[src/rtl/bcd_tick_timer.sv]
// bcd_tick_timer: four-digit BCD up/down timer stepped by a synchronized slow clock.
// Ports: clk, resetn (async, active-low), slow_clk (async data), start/stop/clear/load
//        single-cycle controls, load_value[15:0] BCD preset, mode (0 up, 1 down);
//        outputs count[15:0] BCD, running (RUN), done (DONE), tick (slow_clk rise pulse).
module bcd_tick_timer #(
    parameter int unsigned TICKS_PER_STEP = 1
) (
    input  logic        clk,
    input  logic        resetn,
    input  logic        slow_clk,
    input  logic        start,
    input  logic        stop,
    input  logic        clear,
    input  logic        load,
    input  logic [15:0] load_value,
    input  logic        mode,
    output logic [15:0] count,
    output logic        running,
    output logic        done,
    output logic        tick
);

    typedef enum logic [1:0] {
        IDLE  = 2'd0,
        RUN   = 2'd1,
        PAUSE = 2'd2,
        DONE  = 2'd3
    } state_t;

    localparam logic [7:0] PRE_LAST = 8'(TICKS_PER_STEP - 1);

    state_t      state_q, state_d;
    logic [15:0] count_q, count_d;
    logic [7:0]  pre_q, pre_d;
    logic        s1_q, s1_d;
    logic        s2_q, s2_d;
    logic        s3_q, s3_d;

    // One BCD step with per-digit ripple carry (up) or borrow (down).
    function automatic logic [15:0] bcd_step(input logic [15:0] v, input logic down);
        logic [15:0] r;
        logic [3:0]  d;
        logic        c;
        r = v;
        c = 1'b1;
        for (int i = 0; i < 4; i++) begin
            d = v[4*i +: 4];
            if (c) begin
                if (down) begin
                    if (d == 4'd0) d = 4'd9;
                    else begin d = d - 4'd1; c = 1'b0; end
                end else begin
                    if (d == 4'd9) d = 4'd0;
                    else begin d = d + 4'd1; c = 1'b0; end
                end
            end
            r[4*i +: 4] = d;
        end
        return r;
    endfunction

    // Non-BCD digits in a preset saturate to 9.
    function automatic logic [15:0] sanitize(input logic [15:0] v);
        logic [15:0] r;
        for (int i = 0; i < 4; i++) begin
            r[4*i +: 4] = (v[4*i +: 4] > 4'd9) ? 4'd9 : v[4*i +: 4];
        end
        return r;
    endfunction

    logic [15:0] term;
    logic [15:0] next_cnt;

    assign term     = mode ? 16'h0000 : 16'h9999;
    assign next_cnt = bcd_step(count_q, mode);
    assign tick     = s2_q & ~s3_q;

    always_comb begin
        s1_d = slow_clk;
        s2_d = s1_q;
        s3_d = s2_q;
    end

    always_comb begin
        state_d = state_q;
        count_d = count_q;
        pre_d   = pre_q;
        if (clear) begin
            state_d = IDLE;
            count_d = 16'h0000;
            pre_d   = 8'd0;
        end else if (load) begin
            state_d = IDLE;
            count_d = sanitize(load_value);
            pre_d   = 8'd0;
        end else begin
            unique case (state_q)
                IDLE: begin
                    if (start) begin
                        state_d = (count_q == term) ? DONE : RUN;
                        pre_d   = 8'd0;
                    end
                end
                RUN: begin
                    // A stop wins over a coincident step; the prescaler is frozen too.
                    if (stop) begin
                        state_d = PAUSE;
                    end else if (tick) begin
                        if (pre_q == PRE_LAST) begin
                            pre_d   = 8'd0;
                            count_d = next_cnt;
                            if (next_cnt == term) state_d = DONE;
                        end else begin
                            pre_d = pre_q + 8'd1;
                        end
                    end
                end
                PAUSE: begin
                    if (start) state_d = (count_q == term) ? DONE : RUN;
                end
                DONE: begin
                    state_d = DONE;
                end
                default: state_d = IDLE;
            endcase
        end
    end

    always_ff @(posedge clk or negedge resetn) begin
        if (!resetn) begin
            state_q <= IDLE;
            count_q <= 16'h0000;
            pre_q   <= 8'd0;
            s1_q    <= 1'b0;
            s2_q    <= 1'b0;
            s3_q    <= 1'b0;
        end else begin
            state_q <= state_d;
            count_q <= count_d;
            pre_q   <= pre_d;
            s1_q    <= s1_d;
            s2_q    <= s2_d;
            s3_q    <= s3_d;
        end
    end

    assign count   = count_q;
    assign running = (state_q == RUN);
    assign done    = (state_q == DONE);

endmodule

[config.mk]
export PLATFORM = asap7
export DESIGN_NAME = bcd_tick_timer
export DESIGN_NICKNAME = d
export VERILOG_FILES = /design/src/rtl/bcd_tick_timer.sv
export SDC_FILE = /design/constraint.sdc
export NUM_CORES = 1
export LEC_CHECK = 0
export BUFFER_PORTS_ARGS = -buffer_cell BUFx2_ASAP7_75t_R
export CORE_ASPECT_RATIO = 1.2
export CORE_MARGIN = 1
export CORE_UTILIZATION = 59
export CORNER = TC
export DETAILED_ROUTE_END_ITERATION = 8
export HOLD_SLACK_MARGIN = 3.0
export PLACE_DENSITY = 0.84
export SLEW_MARGIN = 25
export SYNTH_ARGS = -nofsm -noshare
export SYNTH_HDL_FRONTEND = slang
export SYNTH_SLANG_ARGS = --single-unit
[constraint.sdc]
# times in ps, capacitances in fF
create_clock -name clk -period 380 [get_ports clk]
set_input_delay 57 -clock clk [delete_from_list [all_inputs] [get_ports clk]]
set_output_delay 57 -clock clk [all_outputs]
set_load 0.5 [all_outputs]
## Word level (Yosys, flattened, before mapping)

Index checks and enable logic that the tools add are counted.

| cells by class | value |
|---|---|
| add/subtract/negate cells | 9 |
| order comparisons | 4 |
| eq/ne operators | 17 |
| mux-type cells | 53 |
| bitwise operators | 2 |
| reduce and logical (&&, ||, !) cells | 14 |

Operators with widths:

| operator | count |
|---|---|
| 2-to-1 mux 16 bit | 7 |
| 2-to-1 mux 4 bit | 19 |
| 2-to-1 mux 8 bit | 6 |
| equality test 16 bit | 2 |
| adder 4 x 1 -> 4 bit, second input constant | 4 |
| equality test 4 bit, second input constant | 4 |
| > comparator 4 bit, second input constant | 4 |
| zero test 4 bit | 4 |
| 2-to-1 mux 2 bit | 8 |
| case mux 8 bit (2 select lines) | 1 |
| subtractor 4 x 1 -> 4 bit, second input constant | 4 |
| inequality test 5 x 4 -> 1 bit, second input constant | 3 |
| AND reduction 4 bit | 3 |
| 2-to-1 mux 1 bit | 11 |
| nonzero test 3 bit | 3 |
| adder 8 x 1 -> 8 bit, second input constant | 1 |
| zero test 8 bit | 1 |
| inequality test 4 bit, second input constant | 2 |
| case mux 2 bit (3 select lines) | 1 |
| equality test 2 bit, second input constant | 2 |
| inequality test 4 x 1 -> 1 bit, second input constant | 1 |
| inequality test 4 x 3 -> 1 bit, second input constant | 1 |
| nonzero test 4 bit | 1 |
| inequality test 3 x 1 -> 1 bit, second input constant | 1 |
| other kinds (5) | 5 |

| word-level totals | value |
|---|---|
| register bits after elaboration | 29 |
| input port bits | 24 |
| output and inout port bits | 19 |
| word-level logic and storage cells | 105 |

## Logic depth before layout (Yosys ltp)

Gate-level depths: netlist (run 1).

| logic depth | value |
|---|---|
| word-level depth | 14 |
| mapped depth | 11 |
| gate-level depth less buffers | 8 |

## Worst setup path before layout (run 1)

No wires, ideal clock.

| timing path | value |
|---|---|
| path kind | flip-flop to flip-flop |
| start point | reg count_q[3], in the netlist count[3] |
| end point | reg state_q[0] |
| library setup time | 8.4 ps |
| data arrival time | 351.6 ps |
| required time | 371.6 ps |
| slack | 20.1 ps |
| stages on the path, launching flop included | 11 |
| path buffers | 2 |
| period minus slack after synthesis | 359.9 ps |
| cells stage by stage | DFFASRHQNx1 > BUFx6f > OR3x2 > NAND2x1 > AND4x1 > BUFx6f > OA211x2 > AOI21x1 > OR5x1 > OA211x2 > AO21x2 |

| on the way | value |
|---|---|
| longest elaborated chain between the ends | 9 |
| elaborated cells between the ends (all ways) | 18 |
| classes of those cells | add/sub: 2; eq/ne: 3; mux: 11; reduce/logical: 2 |

Ends and longest elaborated chain:

| what | line | text |
|---|---|---|
| from (decl) | 33 | `logic [15:0] count_q, count_d;` |
| from (signal assigned) | 139 | `count_q <= count_d;` |
| equality test 4 bit or zero test 4 bit (tied branches) | 53, 50 |  |
| 2-to-1 mux 1 bit, on equally long branches | 53, 50 |  |
| 2-to-1 mux 1 bit | 49 | `if (down) begin` |
| 2-to-1 mux 1 bit (2 in a row) | 48 | `if (c) begin` |
| 2-to-1 mux 4 bit | 48 |  |
| equality test 16 bit * | 112 | `if (next_cnt == term) state_d = DONE;` |
| inequality test 5 x 4 -> 1 bit (no source line) * | n/a |  |
| AND reduction 4 bit (no source line) * | n/a |  |
| to (signal assigned) | 138 | `state_q <= state_d;` |
| to (decl) | 32 | `state_t state_q, state_d;` |

Mark *: on every way between the ends. The rest lies on a longest branch, timed or not.
A chain may end at the register's enable or synchronous reset.

## Final worst setup path (run 1)

Ends and elaborated chain as after synthesis.

==> impl_metrics.csv, run 1 <==
group,metric,value,unit
logic_synthesis,syn_inst,346,
timing,slew_headroom,56.9,%
detailed_routing,route.m3.wl,502,um
logic_synthesis,ys_ff_latch,29,
floorplan,start_util,61.1,%
clock_network,cts_resized,0,
timing,setup_viol,0,
critical_path,crit_top_cell,"NOR2x1",
finish,area_growth_syn_to_layout,19.2,%
logic_synthesis,synthFlopType,"DFFASRHQNx1",
finish,fillers,383,
clock_network,cts_root_buf,"BUFx2",
critical_path,critPathKind,"reg -> reg",
finish,mostFrequentLayoutCells,"48 x BUFx2, 36 x BUFx3, 33 x AO21x1",
timing,skew,5.46,ps
floorplan,die_w,9.65,um
timing,slew_viol_final,0,
detailed_routing,drt-m2-wl,297,um
floorplan,row_count,33,
detailed_routing,drt_iter0_markers,108,
clock_network,cts_tree,"built",
detailed_routing,dr.pass1.iters,4,
logic_synthesis,ys_async_sr_fraction,100,%
critical_path,rr_startpoint,"count[3]$_DFFE_PN0P_",
global_routing,grt_pass1_vias,3495,
clock_network,clock_sinks,29,
floorplan,design.core.area,67.8,um^2
placed_design,routabilityCongestion,0.574,
floorplan,die_h,11.2,um
timing,tightestPinTransition,138,ps
timing,fin_ws,7.81,ps
timing,hold_slack,19.9,ps
detailed_routing,vias_per_cell,7.49,
logic_synthesis,yosys_warnings,1,
critical_path,crit_required,429,ps
critical_path,cpPeakStageDelay,79,ps
clock_network,clk_pin_slew,30,ps
critical_path,cp.arrival,422,ps
critical_path,path_buf_inv,1,
critical_path,rrSetupSlack,8,ps
clock_network,numCtsBuffers,5,
critical_path,endpoint_kind,"flip-flop",
timing,finalHoldViolCount,0,
finish,final_nets,455,
hold_path,hp-start,"slow_clk",
clock_network,clk_latency,52,ps
finish,drive_above_1_share,37.5,%
detailed_routing,drcViolationCount,0,
clock_network,htreeDepth,2,
logic_synthesis,syn_area_per_cell,0.120,um^2
finish,final_common_cell,"BUFx2",
logic_synthesis,synth_cell_type_count,40,
global_routing,gr-total-overflow,0,
logic_synthesis,syn-cell-area,41.5,um^2
placed_design,port_buffers,42,
finish,stdcell_area,49.4,um^2
detailed_routing,wl,945,um
critical_path,worstSetupStartpoint,"count[3]$_DFFE_PN0P_",
global_routing,grt_max_degree,30,
floorplan,num_io_pins,43,
critical_path,slowest_stage,"DFFASRHQNx1",
detailed_routing,wl_m4,107,um
timing,finalCritPeriodShare,97.9,%
placed_design,post-place-ws,-8.04,ps
finish,antenna_cells,0,
clock_network,cts_buffer_depth,2,
global_routing,grt_usage,10.9,%
placed_design,dpl_cell_area,48.3,um^2
critical_path,cp_cell_sequence,"OR3x2, AO211x2, NOR2x1, BUFx3, AND5x1, NOR2x1, OA33x2, OA211x2, AO21x2",
job,max-cap-violations,0,
power_and_ir_drop,ir_drop,0.00175,V
critical_path,crit_family,"compound AO/OA/AOI/OAI gates",
detailed_routing,wl_per_cell,1.90,um
power_and_ir_drop,p_leak,38.9,nW
power_and_ir_drop,power_density,5500,nW/um^2
hold_path,hold_path_class,"in -> reg",
timing,layout_min_cycle_time,372,ps
detailed_routing,top_layer,"M5",
logic_synthesis,ys_seq_area_share,26.5,%
critical_path,startpoint_type,"flip-flop",
detailed_routing,ant_nets,0,
timing,rsz0062_at_grt,"false",
timing,max_freq,2.69,GHz
global_routing,grt_pass1_wl,1520,um
detailed_routing,num_vias,3728,
placed_design,post-dp-hpwl,722,um
floorplan,die_area,108,um^2
status,status,"finished, final reports clean",
critical_path,critical_path.max_fanout,6,
## per-stage QoR
step	std cells	power (mW)	utilization [%]	setup TNS, ps
floorplan	374	0.168	-	0
global placement	488	0.195	71.2	-8.59
detailed placement	488	0.196	71.2	-15.7
CTS	497	0.270	72.7	0
global route	498	0.280	72.8	0
finish	498	0.272	72.8	0
## path summary, 6_finish.rpt
check	endpoint	cells past startpoint
worst min register to register	s2_q$_DFF_PN0_	1
max in group asynchronous	count[15]$_DFFE_PN0P_	1
worst min-delay path	s1_q$_DFF_PN0_	2
worst max-delay path	state_q[0]$_DFFE_PN0P_	9
worst max register to register	state_q[0]$_DFFE_PN0P_	9
min in group asynchronous	count[4]$_DFFE_PN0P_	1
## where the power goes
| part | internal [mW] | switching, mW | leakage [nW] |
|---|---|---|---|
| combinational | 0.0609 | 0.0646 | 33.3 |
| sequential | 0.0644 | 0.00697 | 4.44 |
| clock | 0.0418 | 0.0331 | 1.13 |
## per-layer routing
metal / track usage [%] / up-vias
M7: 0 / -
M6: 0 / 0
M5: 2.88 / 0
M4: 2.70 / 40
M3: 24.7 / 289
M2: 22.3 / 2003
M1: - / 1396
## synthesized netlist by cell type, drive strengths merged (4+ instances only)
cell,instances,share of area [%]
OA22,4,1.4
OR2,10,2.1
OR3,17,3.6
OR4,13,3.2
OA211,10,2.8
OA21,26,6.4
NOR2,9,1.9
AO21,36,7.7
AND2,8,1.7
AOI21,9,2.5
OAI21,9,2.5
INV,33,3.6
AND3,22,4.6
DFFASRHQN,29,27
NAND2,29,6.1
AND4,10,2.5
BUF,29,5.8
AO22,12,3.8
## flip-flops by register name, indices dropped and copies added (netlist names)
name     cells
count       16
pre_q        8
s1_q         1
s2_q         1
s3_q         1
state_q      2
## logic make-up (layout without fill, tap and decap cells)
group / count (synthesis) / in the layout / synth area share [%]
buffers and inverters: 62 / 120 / 9.39
AND/OR/NAND/NOR: 126 / 126 / 28.3
AO/OA/AOI/OAI: 123 / 123 / 33.7
other: 1 / 29 / 0.106
XOR/XNOR: 5 / 5 / 1.93
flip-flops: 29 / 29 / 26.5
## cell type report
cell class,count,area (um^2),share of cell area (%)
Inverter,33,1.49,3.01
Sequential cell,29,11.0,22.3
Clock buffer,8,0.919,1.86
Timing Repair Buffer,79,6.28,12.7
Multi-Input combinational cell,254,26.5,53.7
Tie cell,29,1.27,2.57
Tap cell,66,1.92,3.90
## what timing repair did
action | 4_1_cts | 5_1_grt
endpoints found under the setup margin | 0 | 2
endpoints found under the hold margin | 1 | 0
setup buffers | 0 | 1
hold buffers | 1 | 0
Note: power is estimated with default switching activity, not from simulation.
==> run 2, diff against run 1 <==
Settings changed: ABC_AREA from default to 1, ABC_CLOCK_PERIOD_IN_PS from default to 380, CORE_ASPECT_RATIO 1.2 to default.
==> run 2 against run 1 <==
Against the previous run: sequential power is 3% higher; setup slack improved by 5.7 ps; register-to-register slack gained 6 ps; count of clock-buffer cells in the layout decreased by 3; area after synthesis increased by 0.18%; die area hardly changed; first-iteration DRC count decreased by 44%; via count fell by 11%; largest power group unchanged.
==> impl_metrics.csv, run 2 <==
group,metric,value,unit
power_and_ir_drop,switching_power,0.127,mW
clock_network,cts_buffer_depth,2,
finish,final_common_cell,"NAND2x1",
power_and_ir_drop,p_comb_share,52.3,%
finish,antenna_cells,0,
logic_synthesis,synth_cell_type_count,29,
critical_path,cp_cell_sequence,"NAND2x2, OAI21x1, NAND2x2, NOR2x2, NAND2x2, NAND2x1, NAND2x1, NOR2x1, AOI21x1, NOR2x1, AOI21x1, NAND2x1, NAND2x1",
critical_path,cp.arrival,403,ps
clock_network,clk_pin_slew,36,ps
global_routing,grt_pass1_wl,1390,um
detailed_routing,ant_nets,0,
logic_synthesis,synthFlopType,"DFFASRHQNx1",
power_and_ir_drop,p_int,0.142,mW
floorplan,num_io_pins,43,
finish,drive_above_1_share,26.8,%
job,max-cap-violations,0,
floorplan,start_util,61.6,%
clock_network,cts_resized,0,
detailed_routing,wl,851,um
logic_synthesis,synth_area_leader_cell,"DFFASRHQNx1",
timing,finalHoldViolCount,0,
power_and_ir_drop,seqPwrFrac,27.3,%
timing,slew_headroom,59.5,%
clock_network,numCtsBuffers,5,
finish,fillers,397,
clock_network,clk_latency,54,ps
logic_synthesis,synth_xor_area_share,4.32,%
global_routing,grt_max_degree,30,
global_routing,gr-total-overflow,0,
placed_design,routabilityCongestion,0.564,
logic_synthesis,synth.most_common_cell,"NAND2x1",
finish,mostFrequentLayoutCells,"59 x NAND2x1, 48 x NOR2x1, 48 x BUFx2",
timing,hold_slack,13.3,ps
power_and_ir_drop,power_density,5410,nW/um^2
logic_synthesis,ys_seq_area_share,26.5,%
critical_path,critical_path.max_fanout,6,
logic_synthesis,syn_area_per_cell,0.117,um^2
logic_synthesis,syn-cell-area,41.5,um^2
logic_synthesis,synth_top_area_share,26.5,%
power_and_ir_drop,fin_total_pwr,0.269,mW
timing,finalCritPeriodShare,96.5,%
detailed_routing,dr.pass1.iters,2,
power_and_ir_drop,swShare,47.3,%
finish,final_nets,471,
critical_path,critPathKind,"reg -> reg",
finish,largest_reg_flops,16,
power_and_ir_drop,clockPowerShare,20.4,%
placed_design,post-dp-hpwl,684,um
finish,stdcell_area,49.7,um^2
clock_network,cts_root_buf,"BUFx2",
timing,slew_viol_final,0,
power_and_ir_drop,ir_drop,0.00191,V
logic_synthesis,syn_inst,355,
power_and_ir_drop,p_leak,34.3,nW
finish,area_growth_syn_to_layout,19.7,%
logic_synthesis,ys_async_sr_fraction,100,%
timing,setup_viol,0,
critical_path,cpPeakStageDelay,84,ps
timing,tightestPinTransition,129,ps
critical_path,endpoint_kind,"flip-flop",
critical_path,slowest_stage,"DFFASRHQNx1",
clock_network,htreeDepth,2,
critical_path,crit_top_cell,"NAND2x1",
floorplan,die_h,10.4,um
global_routing,grt_pass1_vias,3114,
logic_synthesis,synth_fa_ha_area_share,0,%
critical_path,startpoint_type,"flip-flop",
logic_synthesis,synth_compound_gate_area_share,25.2,%
timing,skew,5.73,ps
global_routing,grt_usage,9.77,%
floorplan,die_area,108,um^2
clock_network,cts_tree,"built",
detailed_routing,vias_per_cell,6.55,
floorplan,die_w,10.4,um
placed_design,dpl_cell_area,48.2,um^2
floorplan,design.core.area,67.4,um^2
logic_synthesis,synth_top_cells_by_count,"59 x NAND2x1, 48 x NOR2x1, 44 x INVx1, 29 x DFFASRHQNx1, 25 x OAI21x1",
status,status,"finished, final reports clean",
detailed_routing,num_vias,3325,
timing,tns,0,ps
logic_synthesis,ys_ff_latch,29,
clock_network,clock_sinks,29,
critical_path,crit_required,416,ps
hold_path,hold_path_class,"in -> reg",
detailed_routing,wl_per_cell,1.68,um
timing,layout_min_cycle_time,367,ps
logic_synthesis,ys_top_cells_by_area,"DFFASRHQNx1 26%, NAND2x1 12%, NOR2x1 10%",
timing,max_freq,2.73,GHz
logic_synthesis,synth_comb_area_leader,"simple AND/OR/NAND/NOR gates",
floorplan,row_count,30,
detailed_routing,drt_iter0_markers,60,
detailed_routing,drcViolationCount,0,
logic_synthesis,synthSimpleGateAreaFrac,36.0,%
placed_design,port_buffers,42,
logic_synthesis,yosys_warnings,1,
-- run 2: cell count changes after synthesis, sizes merged, moves of 13 or more --
cell   previous run  this run
NAND2            29        62
OR4              13         0
NOR2              9        49
OAI21             9        25
AOI21             9        23
OA21             26        12
INV              33        51
AO21             36        17
BUF              29        12
-- run 2: layout make-up --
class / count / area (um^2) / share of cell area (%)
tie: 29 / 1.27 / 2.55
clock buffer: 5 / 0.365 / 0.734
timing repair buffer: 69 / 5.53 / 11.1
clock inverter: 3 / 0.262 / 0.528
tap: 60 / 1.75 / 3.52
inverter: 51 / 2.35 / 4.72
sequential: 29 / 11.0 / 22.1
multi-input combinational: 262 / 27.2 / 54.7
-- run 2: worst paths after layout --
path                                      start  depth (start not counted)  slack [ps]                endpoint
max in group asynchronous                resetn                          1         329   count[12]$_DFFE_PN0P_
min reg2reg                      s1_q$_DFF_PN0_                          1          45          s2_q$_DFF_PN0_
min                                    slow_clk                          2          13          s1_q$_DFF_PN0_
max                        count[0]$_DFFE_PN0P_                         13          13  state_q[1]$_DFFE_PN0P_
min in group asynchronous                resetn                          1          17    count[4]$_DFFE_PN0P_
max reg2reg                count[0]$_DFFE_PN0P_                         13          13  state_q[1]$_DFFE_PN0P_
-- run 2: per-layer routing --
layer	global-route usage, %	wire length [um]	up-vias
M4	2.45	97	27
M5	2.40	21	0
M2	21.5	293	1792
M1	-	-	1309
M6	0	0	0
M3	20.7	439	197
M7	0	0	-
-- run 2: logic make-up (layout without fill, tap and decap cells) --
logic type,count (synthesis),count (layout)
and+or+nand+nor,157,157
other,1,29
xor gates and xnor gates,11,11
DFF,29,29
AOI/OAI and AO/OA,94,94
buffers and inverters,63,128
-- run 2: power groups by stage --
stage / clock network, mW / logic [mW] / registers, mW
floorplan: 0 / 0.108 / 0.0740
global placement: 0 / 0.133 / 0.0757
detailed placement: 0 / 0.134 / 0.0759
CTS: 0.0552 / 0.135 / 0.0739
global route: 0.0581 / 0.147 / 0.0739
finish: 0.0549 / 0.141 / 0.0734
-- run 2: worst max-delay path, delay by kind of cell (launching register included) --
family           cells  cell delay [ps]
AND/OR/NAND/NOR     10              205
flip-flops           1               84
AO/OA/AOI/OAI        3               58
-- run 2: what timing repair did --
item,in CTS,in global routing
setup buffers,0,8
endpoints found under the hold margin,1,0
endpoints found under the setup margin,0,1
hold buffers,1,0
-- run 2: through the flow --
step,setup WS [ps],instances,utilization (%)
detailed placement,13.6,491,71.5
global placement,21.1,491,71.5
floorplan,11.8,383,-
finish,13.5,508,73.8
CTS,8.95,500,72.6
global route,-1.20,508,73.8
==> run 3, diff against run 2 <==
Settings changed: ABC_AREA 1 to default.
==> run 3 against run 2 <==
Against the previous run: critical path depth is 4 lower; design area is 1.9% lower; cell count is 4.3% lower; non-clock buffer count is 4 higher; sequential share of layout area is 0.42 points higher; hold slack better by 7.2 ps; clock power is 36% higher; flip-flop and latch count stayed put; setup slack worse by 1.8 ps; die area is 0.15% lower; count of clock-buffer cells in the layout is 3 higher; largest cell class unchanged; highest routed layer unchanged.
==> impl_metrics.csv, run 3 (synthesis results as in run 1) <==
group,metric,value,unit
critical_path,critical_path.max_fanout,4,
critical_path,crit_required,415,ps
clock_network,cts_root_buf,"BUFx2",
placed_design,post-dp-hpwl,724,um
power_and_ir_drop,seqPwrFrac,26.7,%
power_and_ir_drop,p_leak,38.2,nW
critical_path,cp_cell_sequence,"OR3x2, AO211x2, BUFx3, OR4x1, OA211x2, NAND2x1, OR5x1, OA211x2, AO21x2",
finish,area_growth_syn_to_layout,17.6,%
detailed_routing,drt_iter0_markers,117,
placed_design,routabilityCongestion,0.605,
power_and_ir_drop,swShare,38.6,%
floorplan,die_w,10.4,um
clock_network,clock_sinks,29,
clock_network,cts_buffer_depth,2,
global_routing,grt_pass1_wl,1490,um
detailed_routing,num_vias,3657,
clock_network,postCtsSetupBuffers,0,
timing,finalCritPeriodShare,96.9,%
power_and_ir_drop,p_int,0.165,mW
timing,layout_min_cycle_time,368,ps
clock_network,htreeDepth,2,
floorplan,row_count,30,
critical_path,endpoint_kind,"flip-flop",
power_and_ir_drop,ir_drop,0.00150,V
critical_path,startpoint_type,"flip-flop",
clock_network,cts_tree,"built",
finish,final_common_cell,"BUFx2",
critical_path,slowest_stage,"DFFASRHQNx1",
detailed_routing,vias_per_cell,7.52,
detailed_routing,dr.pass1.iters,3,
clock_network,clk_pin_slew,29,ps
timing,slew_headroom,57.6,%
global_routing,gr-total-overflow,0,
power_and_ir_drop,p_comb_share,45.5,%
placed_design,post-place-ws,0.481,ps
timing,slew_viol_final,0,
critical_path,critPathKind,"reg -> reg",
global_routing,grt_usage,10.6,%
timing,finalHoldViolCount,0,
floorplan,start_util,61.5,%
critical_path,cpPeakStageDelay,80,ps
job,max-cap-violations,0,
timing,skew,4.44,ps
status,status,"finished, final reports clean",
detailed_routing,wl,947,um
power_and_ir_drop,switching_power,0.104,mW
timing,rsz0062_at_grt,"false",
finish,final_nets,449,
clock_network,cts_resized,0,
finish,antenna_cells,0,
timing,max_freq,2.72,GHz
timing,setup_viol,0,
detailed_routing,drcViolationCount,0,
timing,fin_ws,11.7,ps
floorplan,die_area,108,um^2
floorplan,die_h,10.4,um
detailed_routing,wl_per_cell,1.95,um
hold_path,hold_path_class,"in -> reg",
finish,largest_reg_flops,16,
finish,drive_above_1_share,36.6,%
power_and_ir_drop,power_density,5500,nW/um^2
critical_path,cp.arrival,403,ps
timing,tns,0,ps
floorplan,num_io_pins,43,
global_routing,grt_pass1_vias,3275,
clock_network,clk_latency,51,ps
detailed_routing,ant_nets,0,
floorplan,design.core.area,67.4,um^2
power_and_ir_drop,clockPowerShare,27.8,%
finish,mostFrequentLayoutCells,"48 x BUFx2, 33 x AO21x1, 30 x INVx1",
timing,tightestPinTransition,136,ps
global_routing,grt_max_degree,30,
critical_path,crit_top_cell,"OA211x2",
clock_network,numCtsBuffers,5,
placed_design,port_buffers,42,
-- run 3: cell types whose count changed in the layout (fill, tap and decap cells not counted), sizes merged, moves of 13 or more --
cell / delta
OR4: +13
OA21: +14
NOR2: -40
AO21: +19
INV: -21
NAND2: -33
AOI21: -14
OAI21: -16
-- run 3: final timing paths --
path / startpoint / end / slack, ps / depth (start not counted)
worst max-delay path: count[0]$_DFFE_PN0P_ / state_q[1]$_DFFE_PN0P_ / 12 / 9
worst min-delay path: slow_clk / s1_q$_DFF_PN0_ / 21 / 2
worst max register to register: count[0]$_DFFE_PN0P_ / state_q[1]$_DFFE_PN0P_ / 12 / 9
worst min register to register: s1_q$_DFF_PN0_ / s2_q$_DFF_PN0_ / 46 / 1
max in group asynchronous: resetn / count[13]$_DFFE_PN0P_ / 324 / 1
min in group asynchronous: resetn / count[1]$_DFFE_PN0P_ / 22 / 1
-- run 3: timing repair --
item | CTS | global route
hold buffers | 0 | 1
endpoints found under the setup margin | 0 | 0
hold endpoints to repair | 0 | 1
-- run 3: worst max-delay path, delay by kind of cell (launching register included) --
family,cells,cell delay (ps)
simple gates,4,131
compound gates,4,118
flops,1,80
buf+inv,1,22
-- run 3: final cells by class --
type,count,area (um^2)
well taps,60,1.75
repair buffers,73,5.82
clock buffers,8,0.919
fillers,378,18.6
inverters,33,1.49
multi-input cells,254,26.5
tie cells,29,1.27
flip-flops and latches,29,11.0
-- run 3: power groups by stage --
| stage | Sequential, mW | Clock, mW | Combinational, mW |
|---|---|---|---|
| after CTS | 0.0715 | 0.0751 | 0.121 |
| after global placement | 0.0734 | 0 | 0.119 |
| after global routing | 0.0720 | 0.0776 | 0.126 |
| after floorplan | 0.0697 | 0 | 0.0981 |
| final | 0.0716 | 0.0745 | 0.122 |
| after detailed placement | 0.0734 | 0 | 0.121 |
-- run 3: per-layer routing --
metal	vias to the layer above	wire (um)	global-route usage, %	share of wire [%]
M7	-	0	0	0
M6	0	0	0	0
M5	0	38	3.37	4.0
M4	35	116	3.57	12
M3	288	478	21.6	50
M2	1950	314	23.0	33
M1	1384	-	-	-
-- run 3: metrics by stage --
step	power (mW)	hold WS (ps)	instances	utilization (%)	area, um^2
after floorplan	0.168	35.8	374	-	42.7
after global placement	0.192	48.8	477	70.9	47.8
after detailed placement	0.194	47.9	477	70.9	47.8
after CTS	0.267	3.32	485	72.3	48.7
after global routing	0.276	17.4	486	72.4	48.8
final	0.268	20.5	486	72.4	48.8
